### config.mk
export PLATFORM = asap7
export DESIGN_NAME = echo_indication_arb
export DESIGN_NICKNAME = d
export VERILOG_FILES = /design/src/rtl/echo_indication_arb.sv
export SDC_FILE = /design/constraint.sdc
export NUM_CORES = 1
export LEC_CHECK = 0
export BUFFER_PORTS_ARGS = -buffer_cell BUFx2_ASAP7_75t_R
export CAP_MARGIN = 20
export CORE_UTILIZATION = 35
export CORNER = BC
export CTS_CLUSTER_DIAMETER = 50
export DETAILED_ROUTE_END_ITERATION = 8
export PLACE_DENSITY = 0.56
export SYNTH_ARGS = -nofsm -noshare
export SYNTH_HDL_FRONTEND = slang
export SYNTH_SLANG_ARGS = --single-unit
### constraint.sdc
# times in ps, capacitances in fF
create_clock -name CLK -period 310 [get_ports CLK]
set_input_delay 46.5 -clock CLK [delete_from_list [all_inputs] [get_ports CLK]]
set_output_delay 46.5 -clock CLK [all_outputs]
set_load 5 [all_outputs]
### src/rtl/echo_indication_arb.sv
// Shares one EchoIndication port (heard/heards) between two requesters, each behind its own FIFO.
// Latency: an entry pushed at edge N can issue in cycle N+1; at most one downstream issue per cycle.
// Backpressure: rN_*__RDY tracks FIFO not-full; a head whose method RDY is low is skipped, not blocking.

module echo_indication_arb_fifo #(
  parameter int WIDTH = 97,
  parameter int DEPTH = 2
) (
  input  logic             clk,
  input  logic             rst,
  input  logic             push_vld,
  input  logic [WIDTH-1:0] push_dat,
  input  logic             pop_vld,
  output logic             full,
  output logic             empty,
  output logic [WIDTH-1:0] head_dat
);
  // Generic DEPTH-entry FIFO with wrap-bit pointers.
  // Latency: written entry visible at head the cycle after the push edge.
  // Backpressure: pushes while full and pops while empty are ignored.

  localparam int AW = $clog2(DEPTH);
  localparam logic [AW:0] PTR_ONE = {{AW{1'b0}}, 1'b1};

  logic [WIDTH-1:0] mem [DEPTH];
  logic [AW:0]      wr_ptr;
  logic [AW:0]      rd_ptr;

  assign full     = (wr_ptr[AW] != rd_ptr[AW]) && (wr_ptr[AW-1:0] == rd_ptr[AW-1:0]);
  assign empty    = (wr_ptr == rd_ptr);
  assign head_dat = mem[rd_ptr[AW-1:0]];

  always_ff @(posedge clk) begin
    if (rst) begin
      wr_ptr <= '0;
      rd_ptr <= '0;
    end else begin
      if (push_vld && !full) wr_ptr <= wr_ptr + PTR_ONE;
      if (pop_vld && !empty) rd_ptr <= rd_ptr + PTR_ONE;
    end
  end

  always_ff @(posedge clk) begin
    if (push_vld && !full) mem[wr_ptr[AW-1:0]] <= push_dat;
  end

endmodule

module echo_indication_arb #(
  parameter int DEPTH = 2
) (
  input  logic        CLK,
  input  logic        RST,
  input  logic        r0_heard__ENA,
  input  logic [31:0] r0_heard_v,
  output logic        r0_heard__RDY,
  input  logic        r0_heards__ENA,
  input  logic [15:0] r0_heards_ahEnd,
  input  logic [15:0] r0_heards_ahFrontEnd,
  input  logic [7:0]  r0_heards_ahBackSync,
  input  logic [7:0]  r0_heards_ahSyncWidth,
  input  logic [15:0] r0_heards_avEnd,
  input  logic [15:0] r0_heards_avFrontEnd,
  input  logic [7:0]  r0_heards_avBackSync,
  input  logic [7:0]  r0_heards_avSyncWidth,
  output logic        r0_heards__RDY,
  input  logic        r1_heard__ENA,
  input  logic [31:0] r1_heard_v,
  output logic        r1_heard__RDY,
  input  logic        r1_heards__ENA,
  input  logic [15:0] r1_heards_ahEnd,
  input  logic [15:0] r1_heards_ahFrontEnd,
  input  logic [7:0]  r1_heards_ahBackSync,
  input  logic [7:0]  r1_heards_ahSyncWidth,
  input  logic [15:0] r1_heards_avEnd,
  input  logic [15:0] r1_heards_avFrontEnd,
  input  logic [7:0]  r1_heards_avBackSync,
  input  logic [7:0]  r1_heards_avSyncWidth,
  output logic        r1_heards__RDY,
  output logic        ind_heard__ENA,
  output logic [31:0] ind_heard_v,
  input  logic        ind_heard__RDY,
  output logic        ind_heards__ENA,
  output logic [15:0] ind_heards_ahEnd,
  output logic [15:0] ind_heards_ahFrontEnd,
  output logic [7:0]  ind_heards_ahBackSync,
  output logic [7:0]  ind_heards_ahSyncWidth,
  output logic [15:0] ind_heards_avEnd,
  output logic [15:0] ind_heards_avFrontEnd,
  output logic [7:0]  ind_heards_avBackSync,
  output logic [7:0]  ind_heards_avSyncWidth,
  input  logic        ind_heards__RDY,
  output logic        r0_err,
  output logic        r1_err
);

  typedef struct packed {
    logic [15:0] ah_end;
    logic [15:0] ah_front_end;
    logic [7:0]  ah_back_sync;
    logic [7:0]  ah_sync_width;
    logic [15:0] av_end;
    logic [15:0] av_front_end;
    logic [7:0]  av_back_sync;
    logic [7:0]  av_sync_width;
  } heards_t;

  // kind 0 = heard (v in body[31:0]), kind 1 = heards.
  typedef struct packed {
    logic    kind;
    heards_t body;
  } entry_t;

  logic [1:0] heard_ena;
  logic [1:0] heards_ena;
  entry_t     heard_ent  [2];
  entry_t     heards_ent [2];
  entry_t     push_dat   [2];
  entry_t     head       [2];
  logic [1:0] push_vld;
  logic [1:0] pop_vld;
  logic [1:0] full;
  logic [1:0] empty;
  logic [1:0] elig;
  logic [1:0] err;
  logic       gnt;
  logic       issue;
  logic       last_grant;
  entry_t     sel;

  assign heard_ena  = {r1_heard__ENA, r0_heard__ENA};
  assign heards_ena = {r1_heards__ENA, r0_heards__ENA};

  assign heard_ent[0] = {1'b0, 64'd0, r0_heard_v};
  assign heard_ent[1] = {1'b0, 64'd0, r1_heard_v};
  assign heards_ent[0] = {1'b1,
                          r0_heards_ahEnd, r0_heards_ahFrontEnd, r0_heards_ahBackSync, r0_heards_ahSyncWidth,
                          r0_heards_avEnd, r0_heards_avFrontEnd, r0_heards_avBackSync, r0_heards_avSyncWidth};
  assign heards_ent[1] = {1'b1,
                          r1_heards_ahEnd, r1_heards_ahFrontEnd, r1_heards_ahBackSync, r1_heards_ahSyncWidth,
                          r1_heards_avEnd, r1_heards_avFrontEnd, r1_heards_avBackSync, r1_heards_avSyncWidth};

  for (genvar n = 0; n < 2; n++) begin : g_req
    // heards wins a same-cycle collision; the heard call is dropped and flagged.
    assign push_vld[n] = (heard_ena[n] | heards_ena[n]) & ~full[n] & ~RST;
    assign push_dat[n] = heards_ena[n] ? heards_ent[n] : heard_ent[n];

    echo_indication_arb_fifo #(
      .WIDTH ($bits(entry_t)),
      .DEPTH (DEPTH)
    ) u_fifo (
      .clk      (CLK),
      .rst      (RST),
      .push_vld (push_vld[n]),
      .push_dat (push_dat[n]),
      .pop_vld  (pop_vld[n]),
      .full     (full[n]),
      .empty    (empty[n]),
      .head_dat (head[n])
    );

    assign elig[n] = ~empty[n] & (head[n].kind ? ind_heards__RDY : ind_heard__RDY);

    always_ff @(posedge CLK) begin
      if (RST) begin
        err[n] <= 1'b0;
      end else if (((heard_ena[n] | heards_ena[n]) & full[n]) | (heard_ena[n] & heards_ena[n])) begin
        err[n] <= 1'b1;
      end
    end
  end

  assign r0_heard__RDY  = ~full[0];
  assign r0_heards__RDY = ~full[0];
  assign r1_heard__RDY  = ~full[1];
  assign r1_heards__RDY = ~full[1];
  assign r0_err         = err[0];
  assign r1_err         = err[1];

  // Ties go to the requester that did not issue last.
  assign gnt        = (elig[0] & elig[1]) ? ~last_grant : elig[1];
  assign issue      = (elig[0] | elig[1]) & ~RST;
  assign sel        = head[gnt];
  assign pop_vld[0] = issue & ~gnt;
  assign pop_vld[1] = issue & gnt;

  always_ff @(posedge CLK) begin
    if (RST) begin
      last_grant <= 1'b1;
    end else if (issue) begin
      last_grant <= gnt;
    end
  end

  assign ind_heard__ENA  = issue & ~sel.kind;
  assign ind_heards__ENA = issue & sel.kind;

  assign ind_heard_v            = ind_heard__ENA  ? sel.body[31:0]         : 32'd0;
  assign ind_heards_ahEnd       = ind_heards__ENA ? sel.body.ah_end        : 16'd0;
  assign ind_heards_ahFrontEnd  = ind_heards__ENA ? sel.body.ah_front_end  : 16'd0;
  assign ind_heards_ahBackSync  = ind_heards__ENA ? sel.body.ah_back_sync  : 8'd0;
  assign ind_heards_ahSyncWidth = ind_heards__ENA ? sel.body.ah_sync_width : 8'd0;
  assign ind_heards_avEnd       = ind_heards__ENA ? sel.body.av_end        : 16'd0;
  assign ind_heards_avFrontEnd  = ind_heards__ENA ? sel.body.av_front_end  : 16'd0;
  assign ind_heards_avBackSync  = ind_heards__ENA ? sel.body.av_back_sync  : 8'd0;
  assign ind_heards_avSyncWidth = ind_heards__ENA ? sel.body.av_sync_width : 8'd0;

endmodule

### asap7_excerpts/config.mk
# Excerpt of asap7/config.mk
# The design's config.mk overrides what is set with ?=.
export DONT_USE_CELLS          = *x1p*_ASAP7* *xp*_ASAP7*
export DONT_USE_CELLS          += SDF* ICG*
export IO_PLACER_H             ?= M4
export IO_PLACER_V             ?= M5
export MIN_ROUTING_LAYER       ?= M2
export MIN_CLK_ROUTING_LAYER   ?= M4
export MAX_ROUTING_LAYER       ?= M7
### asap7_excerpts/tech.lef
# Excerpt of asap7/lef/asap7_tech_1x_201209.lef
LAYER M1
  TYPE ROUTING ;
  DIRECTION VERTICAL ;
  PITCH 0.036 ;
  WIDTH 0.018 ;
END M1
LAYER M2
  TYPE ROUTING ;
  DIRECTION HORIZONTAL ;
  WIDTH 0.018 ;
  PITCH 0.045 0.036 ;
END M2
LAYER M3
  TYPE ROUTING ;
  DIRECTION VERTICAL ;
  PITCH 0.036 ;
  WIDTH 0.018 ;
END M3
LAYER M4
  TYPE ROUTING ;
  DIRECTION HORIZONTAL ;
  PITCH 0.048 ;
  WIDTH 0.024 ;
END M4
LAYER M5
  TYPE ROUTING ;
  DIRECTION VERTICAL ;
  PITCH 0.048 ;
  WIDTH 0.024 ;
END M5
LAYER M6
  TYPE ROUTING ;
  DIRECTION HORIZONTAL ;
  PITCH 0.064 ;
  WIDTH 0.032 ;
END M6
LAYER M7
  TYPE ROUTING ;
  DIRECTION VERTICAL ;
  PITCH 0.064 ;
  WIDTH 0.032 ;
  TYPE ROUTING ;
  DIRECTION VERTICAL ;
END M7
# Excerpt of asap7/lef/asap7sc7p5t_28_R_1x_220121a.lef
SITE asap7sc7p5t
  CLASS CORE ;
  SIZE 0.054 BY 0.270 ;
END asap7sc7p5t
### asap7_excerpts/setRC.tcl
# Excerpt of asap7/setRC.tcl
# kohm/um and fF/um, for estimates until the routed wires are extracted.
set_layer_rc -layer M2 -resistance 4.62311E-02 -capacitance 1.84542E-01
set_layer_rc -layer M3 -resistance 3.63251E-02 -capacitance 1.53955E-01
set_layer_rc -layer M4 -resistance 2.03083E-02 -capacitance 1.89434E-01
set_layer_rc -layer M5 -resistance 1.93005E-02 -capacitance 1.71593E-01
set_layer_rc -layer M6 -resistance 1.18619E-02 -capacitance 1.76146E-01
set_layer_rc -layer M7 -resistance 1.25311E-02 -capacitance 1.47030E-01
set_wire_rc -signal -resistance 3.23151E-02 -capacitance 1.73323E-01
set_wire_rc -clock -resistance 5.13971E-02 -capacitance 1.44549E-01
### asap7_excerpts/cells.lib
/* Excerpt of the cell library that the flow read, with its values unchanged. Cells: for some kinds
   of gate, the type with the most total area after synthesis of the first run. It also covers part
   of the worst setup path after layout of the first run. Some of that path's arcs have their delay
   table, in full. Where several tables fit an arc's edges, the slowest sets its delay; tables that
   set no delay on this path are left out. All files have the units and conditions of the first.
   Other cells, attributes and tables are omitted. */
/* asap7/lib/NLDM/asap7sc7p5t_AO_RVT_FF_nldm_211120.lib.gz */
library (asap7sc7p5t_AO_RVT_FF_nldm_211120) {
  delay_model : table_lookup;
  capacitive_load_unit (1,ff);
  leakage_power_unit : "1pW";
  time_unit : "1ps";
  voltage_unit : "1V";
  nom_temperature : 0;
  nom_voltage : 0.77;
  operating_conditions (PVT_0P77V_0C) {
    process : 1;
    temperature : 0;
    voltage : 0.77;
  }
  lu_table_template (delay_template_7x7_x1) {
    variable_1 : input_net_transition;
    variable_2 : total_output_net_capacitance;
  }
  cell (AO21x1_ASAP7_75t_R) {
    area : 0.08748;
    leakage_power () {
      value : 82.0151;
    }
    pin (Y) {
      direction : output;
      function : "(A1 * A2) + (B)";
      max_capacitance : 46.08;
    }
    pin (A1) {
      direction : input;
      capacitance : 0.620008;
    }
    pin (A2) {
      direction : input;
      capacitance : 0.634173;
    }
    pin (B) {
      direction : input;
      capacitance : 0.634463;
    }
  }
  cell (AOI21x1_ASAP7_75t_R) {
    area : 0.11664;
    pin (Y) {
      direction : output;
      function : "(!A1 * !B) + (!A2 * !B)";
      max_capacitance : 23.04;
      timing () {
        related_pin : "B";
        timing_sense : negative_unate;
        timing_type : combinational;
        when : "(A1 * !A2)";
        cell_rise (delay_template_7x7_x1) {
          index_1 ("5, 10, 20, 40, 80, 160, 320");
          index_2 ("0.36, 0.72, 1.44, 2.88, 5.76, 11.52, 23.04");
          values ( \
            "6.58224, 7.57425, 9.47029, 13.229, 20.5693, 35.1955, 64.3612", \
            "8.05003, 9.04459, 10.9626, 14.6989, 22.0752, 36.696, 65.8836", \
            "10.1169, 11.4443, 13.8547, 17.8818, 25.2913, 39.8242, 68.9943", \
            "12.9424, 14.6526, 17.8209, 23.0963, 31.6689, 46.3363, 75.462", \
            "16.785, 19.029, 23.0274, 29.9133, 41.2563, 59.0409, 88.1461", \
            "22.3696, 25.2988, 30.3598, 39.3327, 54.1722, 77.5126, 113.554", \
            "30.5717, 34.2711, 40.972, 52.4448, 71.599, 102.22, 149.492" \
          );
        }
      }
    }
    pin (A1) {
      direction : input;
      capacitance : 1.23979;
    }
    pin (A2) {
      direction : input;
      capacitance : 1.08977;
    }
    pin (B) {
      direction : input;
      capacitance : 1.24162;
    }
  }
}
/* asap7/lib/NLDM/asap7sc7p5t_SIMPLE_RVT_FF_nldm_211120.lib.gz */
library (asap7sc7p5t_SIMPLE_RVT_FF_nldm_250407) {
  lu_table_template (delay_template_7x7) {
    variable_1 : input_net_transition;
    variable_2 : total_output_net_capacitance;
  }
  cell (AND2x4_ASAP7_75t_R) {
    area : 0.1458;
    pin (Y) {
      direction : output;
      function : "(A * B)";
      max_capacitance : 184.32;
      timing () {
        related_pin : "B";
        timing_sense : positive_unate;
        timing_type : combinational;
        cell_fall (delay_template_7x7) {
          index_1 ("5, 10, 20, 40, 80, 160, 320");
          index_2 ("2.88, 5.76, 11.52, 23.04, 46.08, 92.16, 184.32");
          values ( \
            "13.4097, 15.6306, 19.4285, 26.3921, 39.9107, 66.7914, 120.504", \
            "15.0591, 17.2763, 21.0805, 28.056, 41.5883, 68.4676, 122.182", \
            "18.1853, 20.4022, 24.2237, 31.2055, 44.7275, 71.606, 125.311", \
            "22.8465, 25.1844, 29.1194, 36.151, 49.6807, 76.5876, 130.276", \
            "29.4255, 31.9446, 36.0334, 43.1891, 56.745, 83.6354, 137.277", \
            "38.9114, 41.6978, 46.0951, 53.4062, 66.9431, 93.8218, 147.538", \
            "52.9285, 56.0654, 60.989, 68.76, 82.4156, 109.209, 162.919" \
          );
        }
      }
    }
    pin (A) {
      direction : input;
      capacitance : 1.12829;
    }
    pin (B) {
      direction : input;
      capacitance : 1.0873;
    }
  }
  cell (AND3x1_ASAP7_75t_R) {
    area : 0.08748;
    cell_leakage_power : 64.4823;
    leakage_power () {
      value : 64.4823;
    }
    pin (Y) {
      direction : output;
      function : "(A * B * C)";
      max_capacitance : 46.08;
    }
    pin (A) {
      direction : input;
      capacitance : 0.653322;
    }
    pin (B) {
      direction : input;
      capacitance : 0.612447;
    }
    pin (C) {
      direction : input;
      capacitance : 0.645417;
    }
  }
}
/* asap7/lib/NLDM/asap7sc7p5t_SEQ_RVT_FF_nldm_220123.lib */
library (asap7sc7p5t_SEQ_RVT_FF_nldm_220123) {
  cell (DFFHQNx1_ASAP7_75t_R) {
    area : 0.2916;
    leakage_power () {
      value : 150.698;
    }
    pin (QN) {
      direction : output;
      function : "IQN";
      max_capacitance : 46.08;
    }
    pin (CLK) {
      direction : input;
      capacitance : 0.52201;
    }
    pin (D) {
      direction : input;
      capacitance : 0.62135;
    }
    ff (IQN,IQNN) {
      clocked_on : "CLK";
      next_state : "!D";
    }
  }
}
[After elaboration in Yosys (flattened, before gate mapping)]
Memories as Yosys holds them, arrays and structs flattened. A register that Yosys moved wholly into a read port is not among the register bits.
Cells that the tools add are included.
Cells by class
  reductions and logical operators: 10
  equal/unequal tests: 6
  multiplexer cells: 25
  bitwise operators: 30
  $add $sub $neg: 4
  magnitude comparators: 1
Operators by type and width (number)
  97-bit 2-to-1 mux: 5
  16-bit 2-to-1 mux: 4
  32-bit 2-to-1 mux: 1
  8-bit 2-to-1 mux: 4
  1-bit bitwise AND: 16
  1-bit 2-to-1 mux: 11
  2-bit by 1-bit adder with 2-bit output, second input constant: 4
  1-bit inverter: 8
  1-bit logical AND: 6
  1-bit bitwise OR: 5
  2-bit == test: 2
  1-bit logical NOT: 4
  1-bit == test: 2
  2-bit >= comparator, second input constant: 1
  1-bit != test: 2
  1-bit inverter with 2-bit output: 1
Word-level totals
  memories kept: 2
  memory bits (writable): 388
  input bits: 264
  register bits: 11
  output and inout bits: 136
Memories
  g_req[0].u_fifo.mem: words 2, width 97, read ports 1, clocked after memory_dff 1, wr ports 1, RTL line 25  | logic [WIDTH-1:0] mem [DEPTH];
  g_req[1].u_fifo.mem: words 2, width 97, read ports 1, clocked after memory_dff 1, wr ports 1, RTL line 25

[Logic depth before layout (Yosys ltp)]
Gate-level depths: netlist of the first run.
  depth after elaboration: 12
  gate-level depth with buffers: 10
  mapped depth without buffers: 6

[By module]
A second synthesis of the first run with hierarchy kept.
Second synthesis, totals
  cell total of the unflattened synthesis: 2696
  area total of the unflattened synthesis: 334.086 µm²
Modules (own cells, without submodules)
  echo_indication_arb_fifo: times used 2, cells each 1009, sequential area each 58.028 µm², area an instance 136.454 µm²
  echo_indication_arb: times used 1, cells each 678, sequential area each 0.875 µm², area an instance 61.178 µm²

[Least setup slack after synthesis of the first run]
No wires, ideal clock.
  kind: register -> output
  from: reg with a tool-made name
  to: out ind_heards_avBackSync[0]
  buffers on the path: 4
  arrival: 225.8 ps
  stages on the path, launching flop included: 11
  required time: 263.5 ps
  setup slack: 37.7 ps
  cell sequence: DFFHQNx1 > BUFx3 > AND2x4 > AOI21x1 > OA211x2 > BUFx3 > OA21x2 > BUFx4f > BUFx2 > OR3x1 > AOI21x1
RTL lines
  end: declaration: RTL line 90  | output logic [7:0] ind_heards_avBackSync,

[Use of the excerpt's cells after synthesis of the first run]
Instances and area
  DFFHQNx1: number 401, total area 116.932 µm²
  AO21x1: number 518, total area 45.315 µm²
  AND3x1: number 386, total area 33.767 µm²
  AOI21x1: number 69, total area 8.048 µm²
  AND2x4: number 1, total area 0.146 µm²
  types not in the excerpt (19): number 1277, total area 101.346 µm²
  total: number 2652, total area 305.553 µm²

[Worst setup path after layout of the first run, arc by arc]
With extracted wires. A load is pins plus wire; the timer also models wire resistance, so a delay can differ from the table's value at that load.
Launch
  kind: register -> output
  launch clock arrival: 73.7 ps
Arcs
  DFFHQNx3: arc CLK to QN, edges rise to fall, wire delay to the input 0.0 ps, input slew 14.4 ps, fanout 2, output load 2.77 fF, cell delay 51.7 ps
  BUFx6f: arc A to Y, edges fall to fall, wire delay to the input 0.2 ps, input slew 21.3 ps, fanout 2, output load 2.87 fF, cell delay 16.6 ps
  AND2x4: arc B to Y, edges fall to fall, wire delay to the input 0.5 ps, input slew 6.5 ps, fanout 3, output load 3.12 fF, cell delay 14.0 ps
  AOI21x1: arc B to Y, edges fall to rise, wire delay to the input 0.2 ps, input slew 7.8 ps, fanout 2, output load 1.38 fF, cell delay 10.1 ps
  BUFx3: arc A to Y, edges rise to rise, wire delay to the input 0.1 ps, input slew 16.3 ps, fanout 1, output load 1.48 fF, cell delay 14.8 ps
  BUFx6f: arc A to Y, edges rise to rise, wire delay to the input 0.1 ps, input slew 6.6 ps, fanout 97, output load 87.02 fF, cell delay 31.6 ps
  AND3x1: arc A to Y, edges rise to rise, wire delay to the input 51.3 ps, input slew 180.2 ps, fanout 1, output load 0.68 fF, cell delay 35.9 ps
  OA21x2: arc A1 to Y, edges rise to rise, wire delay to the input 0.0 ps, input slew 11.8 ps, fanout 1, output load 1.60 fF, cell delay 18.0 ps
  BUFx6f: arc A to Y, edges rise to rise, wire delay to the input 0.2 ps, input slew 9.3 ps, fanout 1, output load 6.20 fF, cell delay 13.5 ps
At the end point
  arrival: 334.7 ps
  required time: 263.5 ps
  setup slack: -71.2 ps

==> results of run 1 <==
## cells in the mapped netlist, drive strengths merged (3+ instances only)
cell	n	area share (%)
NOR3	5	0.26
BUF	242	5.9
OA211	3	0.11
INV	271	3.9
OAI21	6	0.23
NAND2	132	3.8
AND3	386	11
DFFHQN	401	38
AND2	140	4.0
OR3	134	3.8
AOI21	69	2.6
XNOR2	9	0.47
NOR2	132	3.8
AO21	518	15
OA21	198	6.6
## final timing paths
path | end | slack, ps
worst min register to register | r0_err | 37
worst max register to register | g_req[0].u_fifo.mem[1][38] | 16
worst max-delay path | ind_heards_ahFrontEnd[14] | -71
worst min-delay path | g_req[1].u_fifo.mem[0][81] | 3
## worst max-delay path, stage by stage, from the launching register on
cell	delay [ps]
DFFHQNx3	52
BUFx6f	17
AND2x4	14
AOI21x1	10
BUFx3	15
BUFx6f	32
AND3x1	36
OA21x2	18
BUFx6f	14
## what timing repair did
item	CTS	global route
hold buffers	191	1
gates resized for setup	185	81
cloned	2	10
setup buffers	11	8
endpoints found under the hold margin	349	1
pin swaps	46	66
setup endpoints to repair	130	130
## registers in the layout (all words and copies together), names as in the netlist, named ones only
signal / count
r1_err: 1
r0_err: 1
g_req.u_fifo.rd_ptr: 4
last_grant: 1
g_req.u_fifo.mem: 388
g_req.u_fifo.wr_ptr: 4
## cells by family (layout without fill, tap and decap cells)
kind of cell	after synthesis	count (layout)	share of synthesized area [%]
XOR/XNOR	11	11	0.577
flip-flops	401	401	38.3
AND/OR/NAND/NOR	929	929	26.8
AO/OA/AOI/OAI	796	796	24.6
buffers and inverters	513	1019	9.74
adder cells (fa/ha/maj)	2	2	0.0859
## cell type report
type / count / share of cell area, %
multi-input cells: 1738 / 43.1
flip-flops and latches: 401 / 31.5
repair buffers: 705 / 17.2
inverters: 271 / 3.20
clock buffers: 34 / 2.46
well taps: 273 / 2.15
clock inverters: 9 / 0.291
## stage by stage
step                utilization, %  setup TNS (ps)
global placement              38.6               0
global route                  42.8           -9750
CTS                           42.1           -6571
finish                        42.8           -8261
floorplan                        -               0
detailed placement            38.6               0
## metal layers
layer,share of wire (%),GRT usage [%]
M3,48,20.8
M5,2.5,1.51
M6,0,0
M7,0,0
M2,40,24.1
M4,9.3,3.10
## power breakdown
| group | switching (W) | internal [W] |
|---|---|---|
| Clock | 0.000751 | 0.000848 |
| Sequential | 0.000462 | 0.00333 |
| Combinational | 0.00321 | 0.00294 |
==> impl_metrics.toml, run 1 <==
[pwr]
total_power_w = 0.0115
ir_worst_vdd_mv = 12.9
leakage_nw = 247
p_per_area_mw_per_mm2 = 31100

[placement]
dpl.cell_count = 3165
numPortBuffers = 399
dpl-instance-area_um2 = 335
dp_hpwl_um = 6170
gp_congestion = 0.559
post-place-ws_ps = 17.4

[finish]
design_area_um2 = 371
drive_above_1_share_pct = 35.6
stdcell_count = 3431
final_net_count = 3405
seq_area_um2 = 117
multi_input_area_um2 = 160
syn_to_final_growth_pct = 21.4
mostFrequentLayoutCell = "AO21x1"
antennaDiodeCount = 0
fillers = 4364
mostFrequentLayoutCells = "AO21x1, BUFx2, DFFHQNx1, AND3x1, INVx1"

[timing]
slew_headroom_pct = 25.4
hold_violations = 0
finalCritPeriodShare_pct = 123
timing.final.max_slew_violations = 0
timing.fmax_ghz = 2.62
setup_viol = 130
grt_setup_unrepaired = "yes"
setup_slack_ps = -71.2
finalClockSkew_ps = 6.35
holdWs_ps = 3.19
worst_pin_slew_ps = 239
period_needed_ps = 381

[global_route]
grt_pass1_wl_um = 13000
grt_util_all_layers_pct = 10.2
grt_pass1_vias = 22900
gr-total-overflow = 0
grt_max_degree = 102

[route]
vias = 24700
drc = 0
ant_nets = 0
m2_length_um = 3560
wire_per_inst_um = 2.58
wl_um = 8840
first_iter_violations = 577
wl_m3_um = 4230
m4_length_um = 825
first_pass_iters = 4
vias_per_cell = 7.21

[cts]
htreeDepth = 1
clockBufferDepth = 3
cts.sinks = 401
clk_latency_ps = 73
cts_tree = "built"
cts_made_buffers = 24
root_buffer = "BUFx8"
path_clk_slew_ps = 18

[setup_path]
timing.rr.start = "g_req[0].u_fifo.rd_ptr[0]"
critPathArrivalTime_ps = 335
required_ps = 264
start_kind = "register"
cp_max_fo = 97
ff2ff_path_depth = 6
critical_path_class = "register to output port"
cp-end-kind = "output port"

[synthesis]
yosysWarnings = 1
synth_seq_cells = 401
syn_area_um2 = 306
synth_fp_nets = 2916
synthFlopType = "DFFHQNx1"
synth_cells = 2652
synth_area_per_cell_um2 = 0.115
seq_area_frac_synth_pct = 38.3
async_reset_ff_share_pct = 0
synth.distinct_cells = 24

[hold_path]
min_path_type = "primary input to register"
hp-start = "r1_heards_ahEnd[1]"
hold_depth = 4

[floorplan]
num_io_pins = 400
die_w_um = 31.5
coreArea_um2 = 868
die_area_um2 = 995
die_h_um = 31.5
start_util_pct = 35.2
num_rows = 109

[run_status]
outcome = "complete, but fails checks"
violations = "setup timing"

[flow_run]
maxCapViolations = 0
(Power assumes the default switching activity.)
==> inputs of run 2 (changes only) <==
--- a/config.mk
+++ b/config.mk
@@ -12,6 +12,7 @@
 export CTS_CLUSTER_DIAMETER = 50
 export DETAILED_ROUTE_END_ITERATION = 8
 export PLACE_DENSITY = 0.56
+export REMOVE_ABC_BUFFERS = 1
 export SYNTH_ARGS = -nofsm -noshare
 export SYNTH_HDL_FRONTEND = slang
 export SYNTH_SLANG_ARGS = --single-unit
==> run 2 against run 1 <==
The run still ends with setup timing unresolved. Clock skew up 0.29 ps. Power decreased by 0.16%. Clock-buffer cell count shrank 3. Sequential share of layout area about the same. Sequential power about the same. Cell count shrank 0.44%. Fmax down 0.18%. Sequential cell count unchanged. Critical path type unchanged.
==> impl_metrics.toml, run 2 (synthesis gave the netlist of run 1 again) <==
[global_route]
gr-total-overflow = 0
grt_max_degree = 103
grt_pass1_wl_um = 13100
grt_pass1_vias = 23500
grt_util_all_layers_pct = 10.3

[cts]
htreeDepth = 1
root_buffer = "BUFx8"
clockBufferDepth = 3
cts_tree = "built"
cts.sinks = 401
path_clk_slew_ps = 15
clk_latency_ps = 71
cts_made_buffers = 23

[pwr]
combinationalPowerShare_pct = 53.3
ir_worst_vdd_mv = 12.2
swShare_pct = 38.4
seq_power_share_pct = 32.9
internal-power_w = 0.00710
switchingPower_w = 0.00442
leakage_nw = 249
p_per_area_mw_per_mm2 = 31000
p_clk_share_pct = 13.8

[finish]
drive_above_1_share_pct = 35.3
design_area_um2 = 371
fillers = 4375
stdcell_count = 3416
mostFrequentLayoutCells = "AO21x1, BUFx2, DFFHQNx1, AND3x1, INVx1"
multi_input_area_um2 = 160
mostFrequentLayoutCell = "AO21x1"
final_net_count = 3391
seq_area_um2 = 117
antennaDiodeCount = 0
syn_to_final_growth_pct = 21.5
largest_reg_flops = 388

[flow_run]
maxCapViolations = 0

[floorplan]
coreArea_um2 = 868
die_h_um = 31.5
num_io_pins = 400
die_area_um2 = 995
num_rows = 109
start_util_pct = 35.2
die_w_um = 31.5

[run_status]
violations = "setup timing"
outcome = "complete, but fails checks"

[setup_path]
start_kind = "register"
timing.rr.start = "g_req[0].u_fifo.rd_ptr[0]"
critPathBufInv = 3
crit_slowest_cell = "DFFHQNx3"
r2r_setup_slack_ps = 32
critPathArrivalTime_ps = 335
reg2reg_to = "g_req[0].u_fifo.mem[1][19]"
ff2ff_path_depth = 7
cp_max_fo = 67
cp_top_family = "compound AO/OA/AOI/OAI gates"
cp_cell_sequence = "BUFx6f > BUFx16f > AO21x2 > AND3x1 > OA21x2 > BUFx6f"
critPathMostFrequentCell = "BUFx6f"
cp-end-kind = "output port"
critical_path_class = "register to output port"
required_ps = 264
critical_path.max_stage_delay_ps = 54

[timing]
period_needed_ps = 382
worst_pin_slew_ps = 247
tns_ps = -6458
holdWs_ps = 6.19
slew_headroom_pct = 22.7
timing.fmax_ghz = 2.62
finalClockSkew_ps = 6.64
setup_slack_ps = -71.9
finalCritPeriodShare_pct = 123
setup_viol = 130
timing.final.max_slew_violations = 0
hold_violations = 0
grt_setup_unrepaired = "yes"

[route]
wl_um = 8940
first_iter_violations = 490
wire_per_inst_um = 2.62
m2_length_um = 3500
ant_nets = 0
vias = 25400
wl_m3_um = 4360
vias_per_cell = 7.45
first_pass_iters = 4
m4_length_um = 698
drc = 0

[hold_path]
hold_depth = 4
min_path_type = "primary input to register"
holdPathEnd = "g_req[1].u_fifo.mem[0][54]"
hp-start = "r1_heards_ahSyncWidth[6]"

[placement]
dpl.cell_count = 3179
gp_congestion = 0.560
numPortBuffers = 399
dpl-instance-area_um2 = 336
dp_hpwl_um = 6210
post-place-ws_ps = 10.9
## run 2: cell count changes in the layout (fill, tap and decap cells not counted), sizes merged
cell     change
BUF         -16
CKINVDC      +1
## run 2: timing repair
item / 4_1_cts / 5_1_grt
gates resized for setup: 242 / 101
setup endpoints to repair: 130 / 130
endpoints found under the hold margin: 327 / 0
cloned: 5 / 6
hold buffers: 166 / 0
pin swaps: 18 / 40
setup buffers: 13 / 7
## run 2: layout make-up
| cell class | instances | area share (%) |
|---|---|---|
| Multi-Input combinational cell | 1738 | 43.1 |
| Sequential cell | 401 | 31.5 |
| Timing Repair Buffer | 692 | 17.3 |
| Inverter | 271 | 3.20 |
| Clock buffer | 31 | 2.41 |
| Tap cell | 273 | 2.14 |
| Clock inverter | 10 | 0.357 |
## run 2: per-stage QoR
stage	util [%]	power, W
floorplan	-	0.00832
global placement	38.7	0.00926
detailed placement	38.7	0.00931
CTS	42.2	0.0113
global route	42.8	0.0119
finish	42.8	0.0115
## run 2: per-layer routing
layer  track usage, %  part of all wire [%]
M4               1.90                   7.8
M5               2.59                   4.3
M7                  0                     0
M6                  0                     0
M3               21.7                    49
M2               23.9                    39
## run 2: worst min-delay path, delay by kind of cell
| kind | cells | cell delay (ps) |
|---|---|---|
| simple gates | 1 | 11 |
| buf+inv | 2 | 23 |
| compound gates | 1 | 12 |
## run 2: worst max-delay path by stage
stage                     slack (ps)  cells past startpoint                   endpoint      from
after global placement            12                      9            ind_heards__ENA  register
after CTS                        -56                      9  ind_heards_ahFrontEnd[12]  register
after detailed placement          11                      9             ind_heard_v[4]  register
after floorplan                 -819                      6            ind_heards__ENA  register
final                            -72                      6        ind_heards_ahEnd[7]  register
after global routing             -72                      6        ind_heards_ahEnd[7]  register
## run 2: power by group through the flow
stage	clock [W]	combinational, W	sequential [W]
finish	0.00159	0.00614	0.00379
detailed placement	0	0.00545	0.00386
global route	0.00166	0.00638	0.00383
floorplan	0	0.00429	0.00402
CTS	0.00160	0.00590	0.00379
global placement	0	0.00541	0.00385
==> inputs of run 3 (changes only) <==
--- a/config.mk
+++ b/config.mk
@@ -13,6 +13,7 @@
 export DETAILED_ROUTE_END_ITERATION = 8
 export PLACE_DENSITY = 0.56
 export REMOVE_ABC_BUFFERS = 1
+export SKIP_LAST_GASP = 1
 export SYNTH_ARGS = -nofsm -noshare
 export SYNTH_HDL_FRONTEND = slang
 export SYNTH_SLANG_ARGS = --single-unit
==> run 3 against run 2 <==
The run still ends with setup timing unresolved. Fmax fell by 2.7%. Sequential share of layout area barely moved. Critical endpoint is now ind_heards_ahEnd[14]. Largest power group unchanged. First-iteration DRC count rose by 10%. Wire length up 0.45%. Power rose by 0.80%. Highest routed layer unchanged. Clock-buffer cell count is the same. Largest cell class unchanged. Sequential cell count unchanged.
==> impl_metrics.toml, run 3 (synthesis gave the netlist of run 1 again) <==
[route]
wl_um = 8980
vias_per_cell = 7.44
ant_nets = 0
vias = 25400
wire_per_inst_um = 2.63
drc = 0
first_iter_violations = 540
first_pass_iters = 4

[setup_path]
ff2ff_path_depth = 7
cp_max_fo = 53
reg2reg_to = "g_req[0].u_fifo.mem[1][19]"
timing.rr.start = "g_req[0].u_fifo.rd_ptr[0]"
required_ps = 264
start_kind = "register"
critical_path_class = "register to output port"
endpoint = "ind_heards_ahEnd[14]"
critPathArrivalTime_ps = 346
cp-end-kind = "output port"
r2r_setup_slack_ps = 29

[floorplan]
die_h_um = 31.5
die_area_um2 = 995
num_io_pins = 400
coreArea_um2 = 868
num_rows = 109
start_util_pct = 35.2
die_w_um = 31.5

[finish]
syn_to_final_growth_pct = 21.5
post-route-util_pct = 42.8
final_net_count = 3395
mostFrequentLayoutCells = "AO21x1, BUFx2, DFFHQNx1, AND3x1, INVx1"
stdcell_count = 3420
antennaDiodeCount = 0
seq_area_um2 = 117
fillers = 4347
multi_input_area_um2 = 160
drive_above_1_share_pct = 35.3
largest_reg_flops = 388
mostFrequentLayoutCell = "AO21x1"

[pwr]
total_power_w = 0.0116
ir_worst_vdd_mv = 14.2
p_per_area_mw_per_mm2 = 31300
leakage_nw = 249

[placement]
gp_congestion = 0.560
dp_hpwl_um = 6210
numPortBuffers = 399
dpl.cell_count = 3179

[cts]
cts_tree = "built"
cts.sinks = 401
cts_made_buffers = 23
clk_latency_ps = 71
root_buffer = "BUFx8"
clockBufferDepth = 3
htreeDepth = 1
path_clk_slew_ps = 15

[global_route]
use_m3_pct = 21.5
grt_most_used_layer = "M2"
grt_max_degree = 103
grt_util_all_layers_pct = 10.3
gr-total-overflow = 0
grt_pass1_wl_um = 13100
grt_pass1_vias = 23500
use_m2_pct = 23.9
m4_usage_pct = 1.94

[run_status]
violations = "setup timing"
outcome = "complete, but fails checks"

[timing]
finalCritPeriodShare_pct = 127
hold_violations = 0
slew_headroom_pct = 24.1
tns_ps = -7405
timing.fmax_ghz = 2.55
period_needed_ps = 393
setup_viol = 130
worst_pin_slew_ps = 243
timing.final.max_slew_violations = 0
setup_slack_ps = -82.6
finalClockSkew_ps = 6.99
grt_setup_unrepaired = "yes"

[hold_path]
min_path_type = "primary input to register"

[flow_run]
maxCapViolations = 0
-- run 3: changes by cell type in the layout (fill, tap and decap cells not counted), sizes merged --
cell / delta
BUF: +4
-- run 3: stage by stage --
step	hold slack, ps	instance area (um2)	setup slack [ps]
4_1_cts	0.329	364	-56.1
2_1_floorplan	35.0	288	-819
3_5_place_dp	37.0	336	10.9
3_3_place_gp	36.3	336	12.3
5_1_grt	0.809	371	-91.1
6_report	5.84	371	-82.6
-- run 3: final cells by class --
cell class	count	share of cell area, %
repair buffers	696	17.3
inverters	271	3.20
clock inverters	10	0.357
well taps	273	2.14
multi-input cells	1738	43.1
clock buffers	31	2.41
flip-flops and latches	401	31.5
-- run 3: how the worst min path moves through the flow --
stage	start	to	slack, ps	cells after the start
after floorplan	r0_err	r0_err	35	1
after global placement	r1_err	r1_err	36	1
after detailed placement	r0_err	r0_err	37	1
after CTS	r0_heard_v[24]	g_req[0].u_fifo.mem[1][24]	0.3	3
after global routing	r1_heards_ahFrontEnd[7]	g_req[1].u_fifo.mem[0][71]	0.8	4
final	r1_heards_ahSyncWidth[6]	g_req[1].u_fifo.mem[0][54]	6	4
-- run 3: power breakdown --
part	switching [W]	leakage, nW	internal (W)
logic	0.00324	176	0.00300
registers	0.000460	62.6	0.00333
clock network	0.000747	9.60	0.000839
-- run 3: timing repair --
action	CTS	global route
resized for setup	125	175
pin swaps	15	39
cloned	5	10
setup buffers	13	7
setup endpoints to repair	130	130
hold buffers	166	0
endpoints found under the hold margin	327	0
-- run 3: worst max-delay path: stages (launching register included) --
cell      delay, ps
DFFHQNx3         55
BUFx6f           18
BUFx10           20
BUFx3            50
NOR2x1           13
AO21x1           15
AND3x1           19
OA21x2           16
BUFx2            19
-- run 3: routing by layer --
metal / up-vias / routed length, um
M4: 327 / 751
M3: 1620 / 4370
M7: - / 0
M1: 9739 / -
M5: 0 / 374
M6: 0 / 0
M2: 13800 / 3480
